==> src/rtl/csr_byte_bridge_pkg.sv <==
// Shared opcodes, response codes and FSM state type for the CSR byte bridge.
package csr_byte_bridge_pkg;

  localparam logic [7:0] OP_WR   = 8'h57;
  localparam logic [7:0] OP_RD   = 8'h52;

  localparam logic [7:0] RSP_ACK = 8'h4B;
  localparam logic [7:0] RSP_ERR = 8'h45;
  localparam logic [7:0] RSP_TMO = 8'h54;

  typedef enum logic [2:0] {
    S_IDLE,
    S_ADDR,
    S_DATA,
    S_WR,
    S_RD,
    S_RD_WAIT,
    S_RSP
  } state_e;

  function automatic logic is_known_op(input logic [7:0] op);
    return (op == OP_WR) || (op == OP_RD);
  endfunction

endpackage

==> src/rtl/csr_byte_bridge_rsp_serializer.sv <==
// Response serializer: parallel load of up to four bytes, emitted MSB first
// over valid/ready; done pulses with the transfer of the last byte.
module csr_rsp_serializer
  import csr_byte_bridge_pkg::*;
(
  input  logic        reg_clk_i,
  input  logic        reg_rst_i,
  input  logic        load_i,
  input  logic [31:0] load_data_i,
  input  logic [2:0]  load_cnt_i,
  output logic [7:0]  rsp_data_o,
  output logic        rsp_valid_o,
  input  logic        rsp_ready_i,
  output logic        done_o
);

  logic [31:0] shreg_q;
  logic [2:0]  left_q;
  logic        fire;

  assign rsp_data_o  = shreg_q[31:24];
  assign rsp_valid_o = (left_q != '0);
  assign fire        = rsp_valid_o && rsp_ready_i;
  assign done_o      = fire && (left_q == 3'd1);

  always_ff @(posedge reg_clk_i) begin
    if (reg_rst_i) begin
      shreg_q <= '0;
      left_q  <= '0;
    end else if (load_i) begin
      shreg_q <= load_data_i;
      left_q  <= load_cnt_i;
    end else if (fire) begin
      shreg_q <= {shreg_q[23:0], 8'h00};
      left_q  <= left_q - 3'd1;
    end
  end

endmodule

==> src/rtl/csr_byte_bridge.sv <==
// Byte-stream command parser driving single-cycle CSR write/read strobes,
// returning ack/read-data/error/timeout bytes through the response serializer.
module csr_byte_bridge
  import csr_byte_bridge_pkg::*;
#(
  parameter int unsigned RD_LATENCY     = 1,
  parameter int unsigned TIMEOUT_CYCLES = 1000
) (
  input  logic        reg_clk_i,
  input  logic        reg_rst_i,
  input  logic [7:0]  cmd_data_i,
  input  logic        cmd_valid_i,
  output logic        cmd_ready_o,
  output logic [7:0]  rsp_data_o,
  output logic        rsp_valid_o,
  input  logic        rsp_ready_i,
  output logic [31:0] reg_wr_data_o,
  output logic        reg_wr_en_o,
  output logic        reg_rd_en_o,
  output logic [7:0]  reg_addr_o,
  input  logic [31:0] reg_rd_data_i
);

  localparam int unsigned TW = $clog2(TIMEOUT_CYCLES + 1);
  localparam int unsigned WW = (RD_LATENCY > 1) ? $clog2(RD_LATENCY + 1) : 1;
  localparam logic [TW-1:0] TMO_LAST  = TW'(TIMEOUT_CYCLES - 1);
  localparam logic [TW-1:0] TMO_MAX   = TW'(TIMEOUT_CYCLES);
  localparam logic [WW-1:0] WAIT_LAST = WW'(RD_LATENCY - 1);

  state_e        state_q, state_d;
  logic          accepting, cmd_fire;
  logic          is_rd_q;
  logic [1:0]    byte_cnt_q;
  logic [TW-1:0] tmo_cnt_q;
  logic [WW-1:0] wait_cnt_q;
  logic [7:0]    addr_q;
  logic [31:0]   wdata_q;
  logic          in_cmd, tmo_hit, wait_done;
  logic          ser_load, ser_done;
  logic [31:0]   ser_data;
  logic [2:0]    ser_cnt;

  assign accepting   = !reg_rst_i &&
                       (state_q == S_IDLE || state_q == S_ADDR || state_q == S_DATA);
  assign cmd_ready_o = accepting;
  assign cmd_fire    = cmd_valid_i && accepting;

  assign in_cmd    = (state_q == S_ADDR) || (state_q == S_DATA);
  // Firing one count early makes the FSM leave on the edge where the counter
  // would reach TIMEOUT_CYCLES, so no byte can be accepted past the deadline.
  assign tmo_hit   = in_cmd && !cmd_fire && (tmo_cnt_q == TMO_LAST);
  assign wait_done = (state_q == S_RD_WAIT) && (wait_cnt_q == WAIT_LAST);

  assign reg_addr_o    = addr_q;
  assign reg_wr_data_o = wdata_q;

  always_ff @(posedge reg_clk_i) begin
    if (reg_rst_i) state_q <= S_IDLE;
    else           state_q <= state_d;
  end

  always_comb begin
    state_d = state_q;
    unique case (state_q)
      S_IDLE:    if (cmd_fire) state_d = is_known_op(cmd_data_i) ? S_ADDR : S_RSP;
      S_ADDR:    if (cmd_fire) state_d = is_rd_q ? S_RD : S_DATA;
                 else if (tmo_hit) state_d = S_RSP;
      S_DATA:    if (cmd_fire && byte_cnt_q == 2'd3) state_d = S_WR;
                 else if (tmo_hit) state_d = S_RSP;
      S_WR:      state_d = S_RSP;
      S_RD:      state_d = S_RD_WAIT;
      S_RD_WAIT: if (wait_done) state_d = S_RSP;
      S_RSP:     if (ser_done) state_d = S_IDLE;
      default:   state_d = S_IDLE;
    endcase
  end

  always_comb begin
    reg_wr_en_o = 1'b0;
    reg_rd_en_o = 1'b0;
    ser_load    = 1'b0;
    ser_data    = '0;
    ser_cnt     = 3'd1;
    unique case (state_q)
      S_IDLE:
        if (cmd_fire && !is_known_op(cmd_data_i)) begin
          ser_load = 1'b1;
          ser_data = {RSP_ERR, 24'h0};
        end
      S_ADDR, S_DATA:
        if (tmo_hit) begin
          ser_load = 1'b1;
          ser_data = {RSP_TMO, 24'h0};
        end
      S_WR: begin
        reg_wr_en_o = 1'b1;
        ser_load    = 1'b1;
        ser_data    = {RSP_ACK, 24'h0};
      end
      S_RD: reg_rd_en_o = 1'b1;
      S_RD_WAIT:
        if (wait_done) begin
          ser_load = 1'b1;
          ser_data = reg_rd_data_i;
          ser_cnt  = 3'd4;
        end
      default: ;
    endcase
  end

  always_ff @(posedge reg_clk_i) begin
    if (reg_rst_i) begin
      is_rd_q    <= 1'b0;
      byte_cnt_q <= '0;
      tmo_cnt_q  <= '0;
      wait_cnt_q <= '0;
      addr_q     <= '0;
      wdata_q    <= '0;
    end else begin
      if (state_q == S_IDLE && cmd_fire) is_rd_q <= (cmd_data_i == OP_RD);
      if (state_q == S_ADDR && cmd_fire) addr_q <= cmd_data_i;

      if (state_q == S_DATA) begin
        if (cmd_fire) begin
          wdata_q    <= {wdata_q[23:0], cmd_data_i};
          byte_cnt_q <= byte_cnt_q + 2'd1;
        end
      end else begin
        byte_cnt_q <= '0;
      end

      if (in_cmd) begin
        if (cmd_fire)                tmo_cnt_q <= '0;
        else if (tmo_cnt_q != TMO_MAX) tmo_cnt_q <= tmo_cnt_q + TW'(1);
      end else begin
        tmo_cnt_q <= '0;
      end

      if (state_q == S_RD_WAIT) wait_cnt_q <= wait_cnt_q + WW'(1);
      else                      wait_cnt_q <= '0;
    end
  end

  csr_rsp_serializer u_ser (
    .reg_clk_i   (reg_clk_i),
    .reg_rst_i   (reg_rst_i),
    .load_i      (ser_load),
    .load_data_i (ser_data),
    .load_cnt_i  (ser_cnt),
    .rsp_data_o  (rsp_data_o),
    .rsp_valid_o (rsp_valid_o),
    .rsp_ready_i (rsp_ready_i),
    .done_o      (ser_done)
  );

endmodule

==> config.mk <==
export PLATFORM = ihp-sg13g2
export DESIGN_NAME = csr_byte_bridge
export DESIGN_NICKNAME = d
export VERILOG_FILES = /design/src/rtl/csr_byte_bridge_pkg.sv /design/src/rtl/csr_byte_bridge_rsp_serializer.sv /design/src/rtl/csr_byte_bridge.sv
export SDC_FILE = /design/constraint.sdc
export NUM_CORES = 1
export LEC_CHECK = 0
export BUFFER_PORTS_ARGS = -buffer_cell sg13g2_buf_4
export CAP_MARGIN = 10
export CORE_UTILIZATION = 30
export DETAILED_ROUTE_END_ITERATION = 6
export PLACE_DENSITY = 0.54
export RECOVER_POWER = 25
export SLEW_MARGIN = 20
export SYNTH_ARGS = -nofsm -noshare
export SYNTH_HDL_FRONTEND = slang
export SYNTH_SLANG_ARGS = --single-unit
==> constraint.sdc <==
create_clock -name reg_clk_i -period 1.36 [get_ports reg_clk_i]
set_clock_uncertainty 0.2 [all_clocks]
set_input_delay 0.136 -clock reg_clk_i [delete_from_list [all_inputs] [get_ports reg_clk_i]]
set_output_delay 0.136 -clock reg_clk_i [all_outputs]
set_load 0.01 [all_outputs]
Yosys cells after proc, flatten, opt, wreduce, memory -nomap -nowiden

Index checks and enable logic that the tools add are counted.

Mux-type cells: 25
Add/subtract/negate cells: 4
Reductions and logical operators: 27
Equality and inequality tests: 15
Bitwise operators: 4

Operators with widths:

| operator                                             | count |
|---|---|
| one-hot mux 32 bit (4 select lines)                  | 1 |
| 2-to-1 mux 32 bit                                    | 3 |
| 2-to-1 mux 31 bit                                    | 2 |
| 2-to-1 mux 3 bit                                     | 12 |
| one-hot mux 3 bit (7 select lines)                   | 1 |
| equality test 8 x 7 -> 1 bit (second input constant) | 2 |
| logical AND 1 bit                                    | 11 |
| adder 10 x 1 -> 10 bit (second input constant)       | 1 |
| equality test 10 bit (second input constant)         | 1 |
| != test 10 bit (second input constant)               | 1 |
| equality test 3 bit (second input constant)          | 3 |
| equality test 3 x 1 -> 1 bit (second input constant) | 2 |
| equality test 3 x 2 -> 1 bit (second input constant) | 2 |
| != test 2 bit (second input constant)                | 3 |
| OR reduction 2 bit                                   | 3 |
| 2-to-1 mux 1 bit                                     | 5 |
| logical OR 1 bit                                     | 4 |
| inverter 1 bit                                       | 4 |
| one-hot mux 1 bit (4 select lines)                   | 1 |
| zero test 1 bit                                      | 3 |
| zero test 3 bit                                      | 1 |
| AND reduction 3 bit                                  | 1 |
| nonzero test 3 bit                                   | 1 |
| OR reduction 3 bit                                   | 1 |
| 6 further kinds                                      | 6 |

Output and inout bits: 52
Register bits after elaboration: 92
Logic and storage cells: 84

Depth between registers and ports, before layout

Gate-level depths: netlist of run 1.

Depth in word-level cells: 11
Gate-level depth with buffers: 9

Modules after synthesis

From an unflattened synthesis of run 1, not the netlist that was laid out.

Cells, all modules: 575
Area total of the unflattened synthesis: 8885.0 µm²

Modules (own cells, without submodules):

| module             | seq. area each (µm²) | area each (µm²) | cells an instance | instances |
|---|---|---|---|---|
| csr_byte_bridge    | 2792.4               | 5346.9          | 336               | 1 |
| csr_rsp_serializer | 1714.6               | 3538.1          | 239               | 1 |

Least setup slack after synthesis of run 1

Ideal clock, no wire load.

Path kind: register to register
Start: register tmo_cnt_q[1]
End: register u_ser.shreg_q[24]
Library setup time: 0.139 ns
Cell stages (with the launch flop): 10
Slack: -0.070 ns
Path buffers: 4
Required time: 1.021 ns
Arrival: 1.091 ns
Path through: dfrbpq_1 -> and3_1 -> buf_2 -> and4_1 -> a22oi_1 -> buf_4 -> and4_1 -> buf_4 -> buf_16 -> a221oi_1

Longest elaborated chain between the ends: 5
Elaborated cells between the ends (all ways): 6

RTL lines:

| what                                                           | RTL line                             | RTL |
|---|---|---|
| start, declared                                                | csr_byte_bridge.sv:34                | `logic [TW-1:0] tmo_cnt_q;` |
| start signal, assigned                                         | csr_byte_bridge.sv:134               | `else if (tmo_cnt_q != TMO_MAX) tmo_cnt_q <= tmo_cnt_q + TW'(1);` |
| equality test 10 bit *                                         | csr_byte_bridge.sv:51                | `assign tmo_hit = in_cmd && !cmd_fire && (tmo_cnt_q == TMO_LAST);` |
| logical AND 1 bit *                                            | csr_byte_bridge.sv:51                |  |
| 2-to-1 mux 1 bit *                                             | csr_byte_bridge.sv:91                | `if (tmo_hit) begin` |
| one-hot mux 1 bit (4 select lines) *                           | csr_byte_bridge.sv:84                | `unique case (state_q)` |
| 2-to-1 mux 32 bit / nonzero test 2 bit (equally long branches) | n/a                                  |  |
| end signal, assigned                                           | csr_byte_bridge_rsp_serializer.sv:31 | `shreg_q <= load_data_i;` |
| end signal, assigned                                           | csr_byte_bridge_rsp_serializer.sv:34 | `shreg_q <= {shreg_q[23:0], 8'h00};` |
| end, declared                                                  | csr_byte_bridge_rsp_serializer.sv:17 | `logic [31:0] shreg_q;` |

Mark *: on every way between the ends. The rest lies on a longest branch, timed or not.
A chain may end at the register's enable or synchronous reset.

Worst setup path in the final report of run 1

Start: register state_q[1]
End: register u_ser.shreg_q[18]

Longest elaborated chain between the ends: 11
Elaborated cells between the ends (all ways): 24

RTL lines:

| what                                                                   | RTL line                                                            | RTL |
|---|---|---|
| start, declared                                                        | csr_byte_bridge.sv:30                                               | `state_e state_q, state_d;` |
| start signal, assigned                                                 | csr_byte_bridge.sv:59                                               | `else state_q <= state_d;` |
| equality test 3 x 1 -> 1 bit / zero test 3 bit (equally long branches) | csr_byte_bridge.sv:44, csr_byte_bridge.sv:48, csr_byte_bridge.sv:84 |  |
| logical OR 1 bit (2 in a row)                                          | csr_byte_bridge.sv:44                                               | `(state_q == S_IDLE \|\| state_q == S_ADDR \|\| state_q == S_DATA);` |
| logical AND 1 bit                                                      | csr_byte_bridge.sv:43                                               | `assign accepting = !reg_rst_i &&` |
| logical AND 1 bit                                                      | csr_byte_bridge.sv:46                                               | `assign cmd_fire = cmd_valid_i && accepting;` |
| zero test 1 bit                                                        | csr_byte_bridge.sv:51                                               |  |
| logical AND 1 bit (2 in a row)                                         | csr_byte_bridge.sv:51                                               |  |
| 2-to-1 mux 1 bit                                                       | csr_byte_bridge.sv:91                                               |  |
| one-hot mux 1 bit (4 select lines)                                     | csr_byte_bridge.sv:84                                               |  |
| 2-to-1 mux 32 bit / nonzero test 2 bit (equally long branches)         | n/a                                                                 |  |

Several ways; a longest one is shown, not always the timed one.

==> summary.txt, run 1 <==
Mapped Area = 0.008551 mm²
post-synthesis register bit count = 92
First DRT Iteration DRCs = 222
fmax = 710.1 MHz
# H-tree levels = 4
outcome = finished with violations
Hold WS = 0.01623 ns
largest family of logic cells by synthesized area = simple AND/OR/NAND/NOR gates
Ys Warns = 1
CTS Buf Count = 17
headroom to the max-slew limit = 0.9213
tap cell count = 0
Critical Path Sink Type = flip-flop
total global routing overflow = 0
Worst setup SP type = flip-flop
RSZ-0062 raised after global routing = true
# nets final = 886
routed wl Metal4 = 490 µm
P per Cell Area = 725.2 mW/mm²
Synth Instances = 522
RR Startpoint = state_q[1]$_SDFFE_PP0P_
row cnt = 44
Compound-Gate Fraction of Synth Area = 0.1440
clk slew on worst S/H paths = 0.03 ns
count of input and output buffers = 95
clk sinks = 92
Hold Fails Final Rpt = 0
Routed WL = 19270 µm
post-route ant nets = 0
Final Slew Violations = 0
Post-synth top flop = dfrbpq_1
simple-gate share of the synthesized area = 0.2196
Final setup viols = 18
vias in the first global route = 4577
mux contribution to synthesized area = 0.004244
max_cap viols = 0
first-pass GRT wire length = 30250 µm
die height = 203.8 µm
Final min period = 1.408 ns
failing checks = max-fanout violations, negative setup slack
worst hold start = cmd_data_i[7]
vias = 4471
die width = 203.8 µm
Metal3 Wirelength = 8370 µm
pins over their fanout limit = 1
Inserted Diodes = 0
Via density = 5.229
P&R area growth vs syn = 52.75%
XOR/XNOR share of the synthesized area = 0.02376
Distinct cells, synth = 37
post-synth top area share = 0.5271
wl on Metal2 = 10410 µm
TritonCTS clock tree = built
total core area = 0.02802 mm²
final cycle utilization of the critical path = 1.036
Critical Path AT = 1.37 ns
initial antenna violation count = 0
cell with the most instances after synthesis = nand2_1
Synth area leaders = dfrbpq_1 53%, nand2_1 10%, a21oi_1 6.8%
final setup TNS = -0.2407 ns
share of post-route cells with drive strength above 1 = 0.2386
worst-skew pair later-pin latency = 0.30 ns
Die Area = 0.04155 mm²
Leak Pwr = 1024 nW
pin count of the biggest net entering global routing = 17
number of remaining DRC errors = 0
sequential area share after synthesis = 0.5271
Slew @ Worst Pin = 0.1973 ns
global-route usage over all layers = 0.06332
drt first pass iters = 4
critical path class = flip-flop to flip-flop
Worst EP required = 1.32 ns
Initial Util = 0.3052
Post-DP HPWL = 14750 µm
Syn Area/Cell = 16.38 µm²
clk root buf = buf_8
Final WS setup = -0.04833 ns
CP max FO = 4
GP Congestion = 0.5210
CTS Buffer Depth = 2
IR drop worst, VDD = 0.01396 V
Hold WC Path Type = input pin to flip-flop
top cell type by total area after synthesis = dfrbpq_1
routed length per placed instance = 22.54 µm
DR top layer = Metal4
crit path launch = state_q[1]$_SDFFE_PP0P_
most common library cells after synthesis = 121 x nand2_1, 92 x dfrbpq_1, 64 x a21oi_1
I/O pin count = 96
==> critical path, stage by stage (launching register included) <==
cell and delay (ns):
dfrbpq_1 0.19, xor2_1 0.15, and4_1 0.18, a22oi_1 0.10
and4_2 0.17, buf_2 0.10, buf_1 0.07, a221oi_1 0.13
==> path summary, 6_finish.rpt <==
check	end	slack (ns)	cells past startpoint
worst max register to register	u_ser.shreg_q[18]$_SDFFE_PP0P_	-0.05	7
worst min-delay path	is_rd_q$_SDFFE_PP0P_	0.02	6
worst max-delay path	u_ser.shreg_q[18]$_SDFFE_PP0P_	-0.05	7
worst min register to register	reg_wr_data_o[27]$_SDFFE_PP0P_	0.09	2
==> sequential cells by signal, summed over array words and instances (netlist names) <==
| signal | cells |
|---|---|
| u_ser.left_q | 3 |
| tmo_cnt_q | 10 |
| state_q | 3 |
| reg_addr_o | 8 |
| u_ser.shreg_q | 32 |
| wait_cnt_q | 1 |
| reg_wr_data_o | 32 |
| byte_cnt_q | 2 |
| is_rd_q | 1 |
==> cell families (layout without fill, tap and decap cells) <==
group                     after synthesis  count (layout)
AOI/OAI and AO/OA                     114             114
muxes                                   2               2
and+or+nand+nor                       223             223
buffers and inverters                  76             318
other                                   1              92
xor gates and xnor gates               14              14
DFF                                    92              92
==> cells in the final DEF, fill, tap and decap left out, types with 3 or more instances in the layout <==
cell type      instances
nand2_1              106
tiehi                 92
buf_1                 90
dfrbpq_1              87
buf_4                 81
a21oi_1               48
dlygate4sd3_1         42
inv_1                 29
a221oi_1              27
buf_8                 25
buf_2                 23
nor2_1                18
a21oi_2               16
buf_16                16
nand2_2               15
and2_1                14
nand2b_1              12
nand3_1               12
a21o_1                11
dlygate4sd2_1         10
xor2_1                 8
xnor2_1                6
a22oi_1                6
o21ai_1                6
nand4_1                5
dfrbpq_2               5
or2_1                  4
nor2b_2                4
nor2b_1                4
and2_2                 4
nor3_2                 4
nor3_1                 4
nor2_2                 3
==> routing by layer <==
layer | up-vias | track usage
Metal5 | - | 0
Metal4 | 0 | 0
Metal3 | 87 | 0.09952
Metal2 | 1998 | 0.1603
Metal1 | 2386 | -
==> through the flow <==
step	setup slack, ns	instances	utilization	power (mW)	instance area [µm²]
floorplan	-0.02248	613	-	5.659	9228
global placement	-0.2168	765	0.3927	6.253	11000
detailed placement	-0.2270	765	0.3927	6.296	11000
CTS	-0.02572	848	0.4543	9.313	12730
global route	-0.09947	855	0.4661	9.916	13060
finish	-0.04833	855	0.4661	9.472	13060
==> power breakdown <==
part	switching (mW)	total (mW)	internal, mW
Clock	0.870	2.73	1.86
Sequential	0.106	4.23	4.12
Combinational	1.20	2.51	1.31
==> cell type report <==
class | count | area [µm²]
fill | 1692 | 14960
inverter | 27 | 150.6
multi-input combinational | 353 | 3522
clock inverter | 4 | 21.77
sequential | 92 | 4516
timing repair buffer | 259 | 3355
clock buffer | 28 | 829.2
tie | 92 | 667.7
==> timing repair <==
action | in CTS | in global routing
setup buffers | 9 | 9
endpoints found under the hold margin | 50 | 0
pin swaps | 16 | 22
setup endpoints to repair | 73 | 86
hold buffers | 42 | 0
gates resized for setup | 27 | 61
Power figures use the tool's default switching activity.
==> run 2: changes to the inputs <==
- CORE_UTILIZATION: 30 -> 51
- PLACE_DENSITY: 0.54 -> 0.83
- RECOVER_POWER: 25 -> 50
==> run 2 against run 1 <==
The run still ends with max-fanout violations, negative setup slack unresolved; critical path depth decreased by 1; first-iteration DRC count increased by 50%; via count increased by 7.9%; sequential cell count unchanged; combinational power increased by 4%; count of clock-buffer cells in the layout decreased by 11; power decreased by 11%; clock power decreased by 42%; largest cell class unchanged.
==> summary.txt, run 2 (synthesized netlist as in run 1, its figures left out) <==
Critical Path Sink Type = flip-flop (unchanged)
drt first pass iters = 4 (unchanged)
tap cell count = 0 (unchanged)
Crit path max-delay family = compound AO/OA/AOI/OAI gates (was simple AND/OR/NAND/NOR gates)
Final setup viols = 36 (was 18)
first-pass GRT wire length = 30070 µm (was 30250 µm)
total global routing overflow = 0 (unchanged)
CP max FO = 5 (was 4)
total core area = 0.01611 mm² (was 0.02802 mm²)
most frequent cells in the layout = 113 x nand2_1, 94 x buf_1, 92 x tiehi (was 106 x nand2_1, 92 x tiehi, 90 x buf_1)
Final Slew Violations = 0 (unchanged)
die width = 164.5 µm (was 203.8 µm)
pin count of the biggest net entering global routing = 17 (unchanged)
Hold Fails Final Rpt = 0 (unchanged)
First DRT Iteration DRCs = 332 (was 222)
RSZ-0062 raised after global routing = true (unchanged)
post-route ant nets = 0 (unchanged)
Die Area = 0.02706 mm² (was 0.04155 mm²)
Worst EP required = 1.33 ns (was 1.32 ns)
critical path class = flip-flop to flip-flop (unchanged)
hold depth = 4 (was 6)
Inserted Diodes = 0 (unchanged)
commonest non-fill, non-tap cell in the layout = nand2_1 (unchanged)
row cnt = 33 (was 44)
P per Cell Area = 664.4 mW/mm² (was 725.2 mW/mm²)
GP Congestion = 0.5090 (was 0.5210)
CTS Buf Count = 17 (unchanged)
Hold WC Path Type = input pin to flip-flop (unchanged)
I/O pin count = 96 (unchanged)
global-route usage over all layers = 0.09764 (was 0.06332)
clk slew on worst S/H paths = 0.04 ns (was 0.03 ns)
number of remaining DRC errors = 0 (unchanged)
cells along the critical path = buf_1 -> nor4_2 -> a22oi_1 -> and4_2 -> buf_2 -> a221oi_1 (was xor2_1 -> and4_1 -> a22oi_1 -> and4_2 -> buf_2 -> buf_1 -> a221oi_1)
R2R cell count = 6 (was 7)
Crit-path slowest cell = a221oi_1 (was dfrbpq_1)
Worst setup SP type = flip-flop (unchanged)
final cycle utilization of the critical path = 1.151 (was 1.036)
number of stages on the worst setup path = 6 (was 7)
vias in the first global route = 4643 (was 4577)
headroom to the max-slew limit = 0.9138 (was 0.9213)
Via density = 5.630 (was 5.229)
vias = 4825 (was 4471)
critical path buffer and inverter count = 2 (unchanged)
Inst Count DP = 764 (was 765)
routed length per placed instance = 24.72 µm (was 22.54 µm)
worst-skew pair later-pin latency = 0.34 ns (was 0.30 ns)
number of fill cells = 587 (was 1692)
CTS Buffer Depth = 2 (unchanged)
IR drop worst, VDD = 0.01071 V (was 0.01396 V)
Final min period = 1.565 ns (was 1.408 ns)
post-route insts no fill = 857 (was 855)
fmax = 638.9 MHz (was 710.1 MHz)
Critical Path AT = 1.53 ns (was 1.37 ns)
Slew @ Worst Pin = 0.2162 ns (was 0.1973 ns)
Final WS setup = -0.2052 ns (was -0.04833 ns)
die height = 164.5 µm (was 203.8 µm)
P&R area growth vs syn = 48.31% (was 52.75%)
Routed WL = 21190 µm (was 19270 µm)
share of post-route cells with drive strength above 1 = 0.1972 (was 0.2386)
Post-DP HPWL = 13780 µm (was 14750 µm)
pins over their fanout limit = 1 (unchanged)
clk root buf = buf_4 (was buf_8)
max_cap viols = 0 (unchanged)
Leak Pwr = 329.3 nW (was 1024 nW)
max incr delay on CP = 0.21 ns (was 0.19 ns)
outcome = finished with violations (unchanged)
# nets final = 899 (was 886)
initial antenna violation count = 0 (unchanged)
clk sinks = 92 (unchanged)
failing checks = max-fanout violations, negative setup slack (unchanged)
# H-tree levels = 4 (unchanged)
worst setup slack after placement = -0.1966 ns (was -0.2270 ns)
TritonCTS clock tree = built (unchanged)
count of input and output buffers = 95 (unchanged)
Initial Util = 0.5309 (was 0.3052)
==> run 2: changes by cell type in the layout (fill, tap and decap cells not counted), moves of 7 or more <==
| cell | change |
|---|---|
| buf_8 | +17 |
| nand2_2 | -7 |
| dlygate4sd2_1 | +16 |
| buf_16 | -16 |
| buf_4 | -19 |
| a21oi_2 | -11 |
| a21oi_1 | +11 |
| nand2_1 | +7 |
==> run 2: area by class of cell <==
type	instances	area (µm²)	area share
tie	92	667.7	0.05265
inverter	27	157.9	0.01245
clock inverter	4	21.77	0.001717
multi-input combinational	353	3444	0.2715
sequential	92	4518	0.3562
timing repair buffer	272	3482	0.2745
clock buffer	17	391.9	0.03090
==> run 2: path summary, 6_finish.rpt <==
check | slack [ns] | from | to
max | -0.21 | state_q[0]$_SDFFE_PP0P_ | u_ser.shreg_q[12]$_SDFFE_PP0P_
min | 0.04 | reg_rst_i | reg_wr_data_o[2]$_SDFFE_PP0P_
max reg2reg | -0.21 | state_q[0]$_SDFFE_PP0P_ | u_ser.shreg_q[12]$_SDFFE_PP0P_
min reg2reg | 0.10 | reg_wr_data_o[25]$_SDFFE_PP0P_ | reg_wr_data_o[25]$_SDFFE_PP0P_
==> run 2: worst register-to-register path, stage delays in order (launching register included) <==
cell      delay, ns
dfrbpq_2       0.20
buf_1          0.11
nor4_2         0.19
a22oi_1        0.19
and4_2         0.18
buf_2          0.12
a221oi_1       0.21
==> run 2: metrics by stage <==
step                cell area (µm²)  utilization  total power [mW]  hold slack [ns]  setup TNS, ns
CTS                           12310       0.7640             8.024          0.01295        -0.2418
floorplan                      9228            -             5.659          0.04176        -0.4377
detailed placement            10990       0.6822             6.209          0.09540         -3.874
finish                        12680       0.7874             8.426          0.03717         -3.789
global route                  12680       0.7874             8.757          0.04323         -5.648
global placement              10990       0.6822             6.124          0.09156         -2.448
==> run 2: power breakdown <==
group          switching (mW)  internal (mW)
Sequential              0.115           4.12
Combinational            1.31           1.31
Clock                   0.679          0.896
Total                    2.10           6.32
==> run 2: repair_timing <==
| action | 4_1_cts | 5_1_grt |
|---|---|---|
| cloned | 0 | 0 |
| setup buffers | 9 | 21 |
| resized for setup | 23 | 59 |
| setup endpoints to repair | 60 | 79 |
| hold buffers | 46 | 0 |
| pin swaps | 15 | 38 |
| hold endpoints to repair | 54 | 0 |
==> run 2: layer usage <==
layer | up-vias | wire [µm] | GRT usage
Metal5 | - | 36 | 0
Metal4 | 9 | 1695 | 0.01048
Metal3 | 250 | 8044 | 0.1303
Metal2 | 2164 | 11410 | 0.2662
Metal1 | 2402 | - | -
==> run 3: changes to the inputs <==
- CELL_PAD_IN_SITES_DETAIL_PLACEMENT: not set -> 1
- CELL_PAD_IN_SITES_GLOBAL_PLACEMENT: not set -> 2
- CORE_UTILIZATION: 51 -> 33
- PLACE_DENSITY: 0.83 -> 0.82
- SYNTH_HIERARCHICAL: not set -> 1
==> run 3 against run 2 <==
The run still ends with max-fanout violations, negative setup slack unresolved; via count grew 5.2%; largest cell class unchanged; global-route usage shrank 2.0 points; fmax grew 4.7%; synthesized cell count grew 10%; die area grew 46%; core utilization shrank 25 points; clock power grew 73%; cell area grew 13%; area after synthesis grew 3.9%; sequential power grew 5.7%.
==> summary.txt, run 3 <==
combinational share of power = 0.340 (was 0.311)
share of post-route cells with drive strength above 1 = 0.2453 (was 0.1972)
Hold WS = 0.02765 ns (was 0.03717 ns)
global-route usage over all layers = 0.07761 (was 0.09764)
drt first pass iters = 4 (unchanged)
Post-synth top flop = dfrbpq_1 (unchanged)
Syn Area/Cell = 15.45 µm² (was 16.38 µm²)
row cnt = 43 (was 33)
final setup TNS = -4.773 ns (was -3.789 ns)
IR drop worst, VDD = 0.01325 V (was 0.01071 V)
global routing Metal4 resource utilization = 0 (was 0.01048)
top cell type by total area after synthesis = dfrbpq_1 (unchanged)
Post-DP HPWL = 17050 µm (was 13780 µm)
First DRT Iteration DRCs = 217 (was 332)
first-pass GRT wire length = 35860 µm (was 30070 µm)
internal power = 8.083 mW (was 6.321 mW)
Final Power = 10.90 mW (was 8.426 mW)
tap cell count = 0 (unchanged)
commonest non-fill, non-tap cell in the layout = buf_1 (was nand2_1)
Worst setup SP type = flip-flop (unchanged)
busiest grt layer = Metal2 (unchanged)
Inserted Diodes = 0 (unchanged)
CTS Buffer Depth = 2 (unchanged)
clk slew on worst S/H paths = 0.03 ns (was 0.04 ns)
clk sinks = 92 (unchanged)
Synth area leaders = dfrbpq_1 51%, nand2_1 7.4%, a21oi_1 6.9% (was dfrbpq_1 53%, nand2_1 10%, a21oi_1 6.8%)
Initial Util = 0.3340 (was 0.5309)
cells along the critical path = buf_2 -> and2_2 -> buf_2 -> nand2_2 -> nand4_1 -> buf_8 -> buf_4 -> buf_1 -> a221oi_1 (was buf_1 -> nor4_2 -> a22oi_1 -> and4_2 -> buf_2 -> a221oi_1)
vias in the first global route = 5539 (was 4643)
I/O pin count = 96 (unchanged)
clk root buf = buf_8 (was buf_4)
Final Slew Violations = 0 (unchanged)
post-synth top area share = 0.5073 (was 0.5271)
CTS Buf Count = 17 (unchanged)
number of fill cells = 1815 (was 587)
max_cap viols = 0 (unchanged)
sequential area share after synthesis = 0.5073 (was 0.5271)
CP max FO = 8 (was 5)
count of input and output buffers = 95 (unchanged)
number of remaining DRC errors = 0 (unchanged)
post-route ant nets = 0 (unchanged)
Synth Instances = 575 (was 522)
P&R area growth vs syn = 61.94% (was 48.31%)
Top cell by count, worst path = buf_2
failing checks = max-fanout violations, negative setup slack (unchanged)
total global routing overflow = 0 (unchanged)
Mapped Area = 0.008885 mm² (was 0.008551 mm²)
cell with the most instances after synthesis = dfrbpq_1 (was nand2_1)
pins over their fanout limit = 1 (unchanged)
Switch Pwr = 2.816 mW (was 2.104 mW)
Worst EP required = 1.31 ns (was 1.33 ns)
critical path class = flip-flop to flip-flop (unchanged)
Leak Pwr = 776.0 nW (was 329.3 nW)
Slew @ Worst Pin = 0.2256 ns (was 0.2162 ns)
P per Cell Area = 757.5 mW/mm² (was 664.4 mW/mm²)
pin count of the biggest net entering global routing = 17 (unchanged)
Distinct cells, synth = 30 (was 37)
Critical Path AT = 1.44 ns (was 1.53 ns)
most frequent cells in the layout = 131 x buf_1, 92 x tiehi, 82 x dfrbpq_1 (was 113 x nand2_1, 94 x buf_1, 92 x tiehi)
Crit-path slowest cell = dfrbpq_2 (was a221oi_1)
Metal2 usage = 0.2024 (was 0.2662)
Metal3 usage = 0.1169 (was 0.1303)
outcome = finished with violations (unchanged)
Critical Path Sink Type = flip-flop (unchanged)
post-synthesis register bit count = 92 (unchanged)
fmax = 668.9 MHz (was 638.9 MHz)
final cycle utilization of the critical path = 1.099 (was 1.151)
die width = 199.1 µm (was 164.5 µm)
Clock Power Share = 0.250 (was 0.187)
Hold Fails Final Rpt = 0 (unchanged)
Die Area = 0.03963 mm² (was 0.02706 mm²)
Flop pwr share = 0.410 (was 0.502)
max incr delay on CP = 0.21 ns (about the same)
# nets final = 989 (was 899)
most common library cells after synthesis = 92 x dfrbpq_1, 90 x nand2_1, 68 x a21oi_1 (was 121 x nand2_1, 92 x dfrbpq_1, 64 x a21oi_1)
Final WS setup = -0.1349 ns (was -0.2052 ns)
RSZ-0062 raised after global routing = true (unchanged)
Metal3 Wirelength = 9786 µm (was 8044 µm)
initial antenna violation count = 0 (unchanged)
vias = 5078 (was 4825)
Final min period = 1.495 ns (was 1.565 ns)
Ys Warns = 4 (was 1)
die height = 199.1 µm (was 164.5 µm)
Final setup viols = 65 (was 36)
total core area = 0.02660 mm² (was 0.01611 mm²)
Switching Fraction = 0.2584 (was 0.2498)
Hold WC Path Type = input pin to flip-flop (unchanged)
routed wl Metal4 = 400 µm (was 1695 µm)
Via density = 5.301 (was 5.630)
routed length per placed instance = 24.75 µm (was 24.72 µm)
worst-skew pair later-pin latency = 0.30 ns (was 0.34 ns)
wl on Metal2 = 13520 µm (was 11410 µm)
GP Congestion = 0.5059 (was 0.5090)
# H-tree levels = 4 (unchanged)
headroom to the max-slew limit = 0.9100 (was 0.9138)
TritonCTS clock tree = built (unchanged)
Routed WL = 23710 µm (was 21190 µm)
run 3: worst max-delay path: cells and delay by family (launching register included):
| family | cells | cell delay (ns) |
|---|---|---|
| AOI/OAI and AO/OA | 1 | 0.16 |
| and+or+nand+nor | 3 | 0.29 |
| DFF | 1 | 0.21 |
| buffers and inverters | 5 | 0.49 |
run 3: through the flow:
step                cell area [µm²]  utilization  cells  worst slack (ns)
finish                        14390       0.5408    958           -0.1349
global placement              11690       0.4395    842           -0.2559
floorplan                      9642            -    665          -0.06922
global route                  14390       0.5408    958           -0.2216
detailed placement            11690       0.4395    842           -0.2947
CTS                           13840       0.5203    949           -0.1070
run 3: area by class of cell:
cell class / count / area, µm² / area share
inverter: 37 / 210.5 / 0.01463
tie: 93 / 675.0 / 0.04691
clock inverter: 4 / 21.77 / 0.001513
multi-input combinational: 391 / 4088 / 0.2841
timing repair buffer: 313 / 4039 / 0.2807
sequential: 92 / 4525 / 0.3145
clock buffer: 28 / 829.2 / 0.05763
run 3: cell families (layout without fill, tap and decap cells):
| family | Yosys count | count (layout) | share of synthesized area |
|---|---|---|---|
| AO/OA/AOI/OAI | 142 | 142 | 0.1652 |
| XOR/XNOR | 12 | 12 | 0.01960 |
| buffers and inverters | 89 | 382 | 0.06923 |
| flip-flops | 92 | 92 | 0.5073 |
| multiplexers | 8 | 8 | 0.01634 |
| other | 3 | 93 | 0.002451 |
| AND/OR/NAND/NOR | 229 | 229 | 0.2199 |
run 3: worst paths after layout:
check | to | cells past startpoint | slack [ns] | startpoint
worst max-delay path | u_ser/shreg_q[9]$_SDFFE_PP0P_ | 9 | -0.13 | state_q[1]$_SDFFE_PP0P_
worst min-delay path | u_ser/left_q[2]$_SDFFE_PP0P_ | 4 | 0.03 | reg_rst_i
worst max register to register | u_ser/shreg_q[9]$_SDFFE_PP0P_ | 9 | -0.13 | state_q[1]$_SDFFE_PP0P_
worst min register to register | reg_wr_data_o[27]$_SDFFE_PP0P_ | 2 | 0.10 | reg_wr_data_o[27]$_SDFFE_PP0P_
run 3: timing repair:
action,CTS,global route
endpoints found under the hold margin,58,0
endpoints found under the setup margin,75,89
pin swaps,23,34
hold buffers,49,0
setup buffers,27,15
gates resized for setup,66,91
run 3: per-layer routing:
metal | share of wire | vias to the layer above
Metal1 | - | 2674
Metal2 | 0.57 | 2346
Metal3 | 0.41 | 58
Metal4 | 0.017 | 0
Metal5 | 0 | -
run 3: power groups by stage:
stage / sequential, mW / clock [mW] / combinational, mW
after CTS: 4.47 / 2.78 / 3.26
after global placement: 4.47 / 0 / 2.61
after detailed placement: 4.49 / 0 / 2.68
after global routing: 4.51 / 2.87 / 4.03
final: 4.47 / 2.72 / 3.71
after floorplan: 4.42 / 0 / 1.62
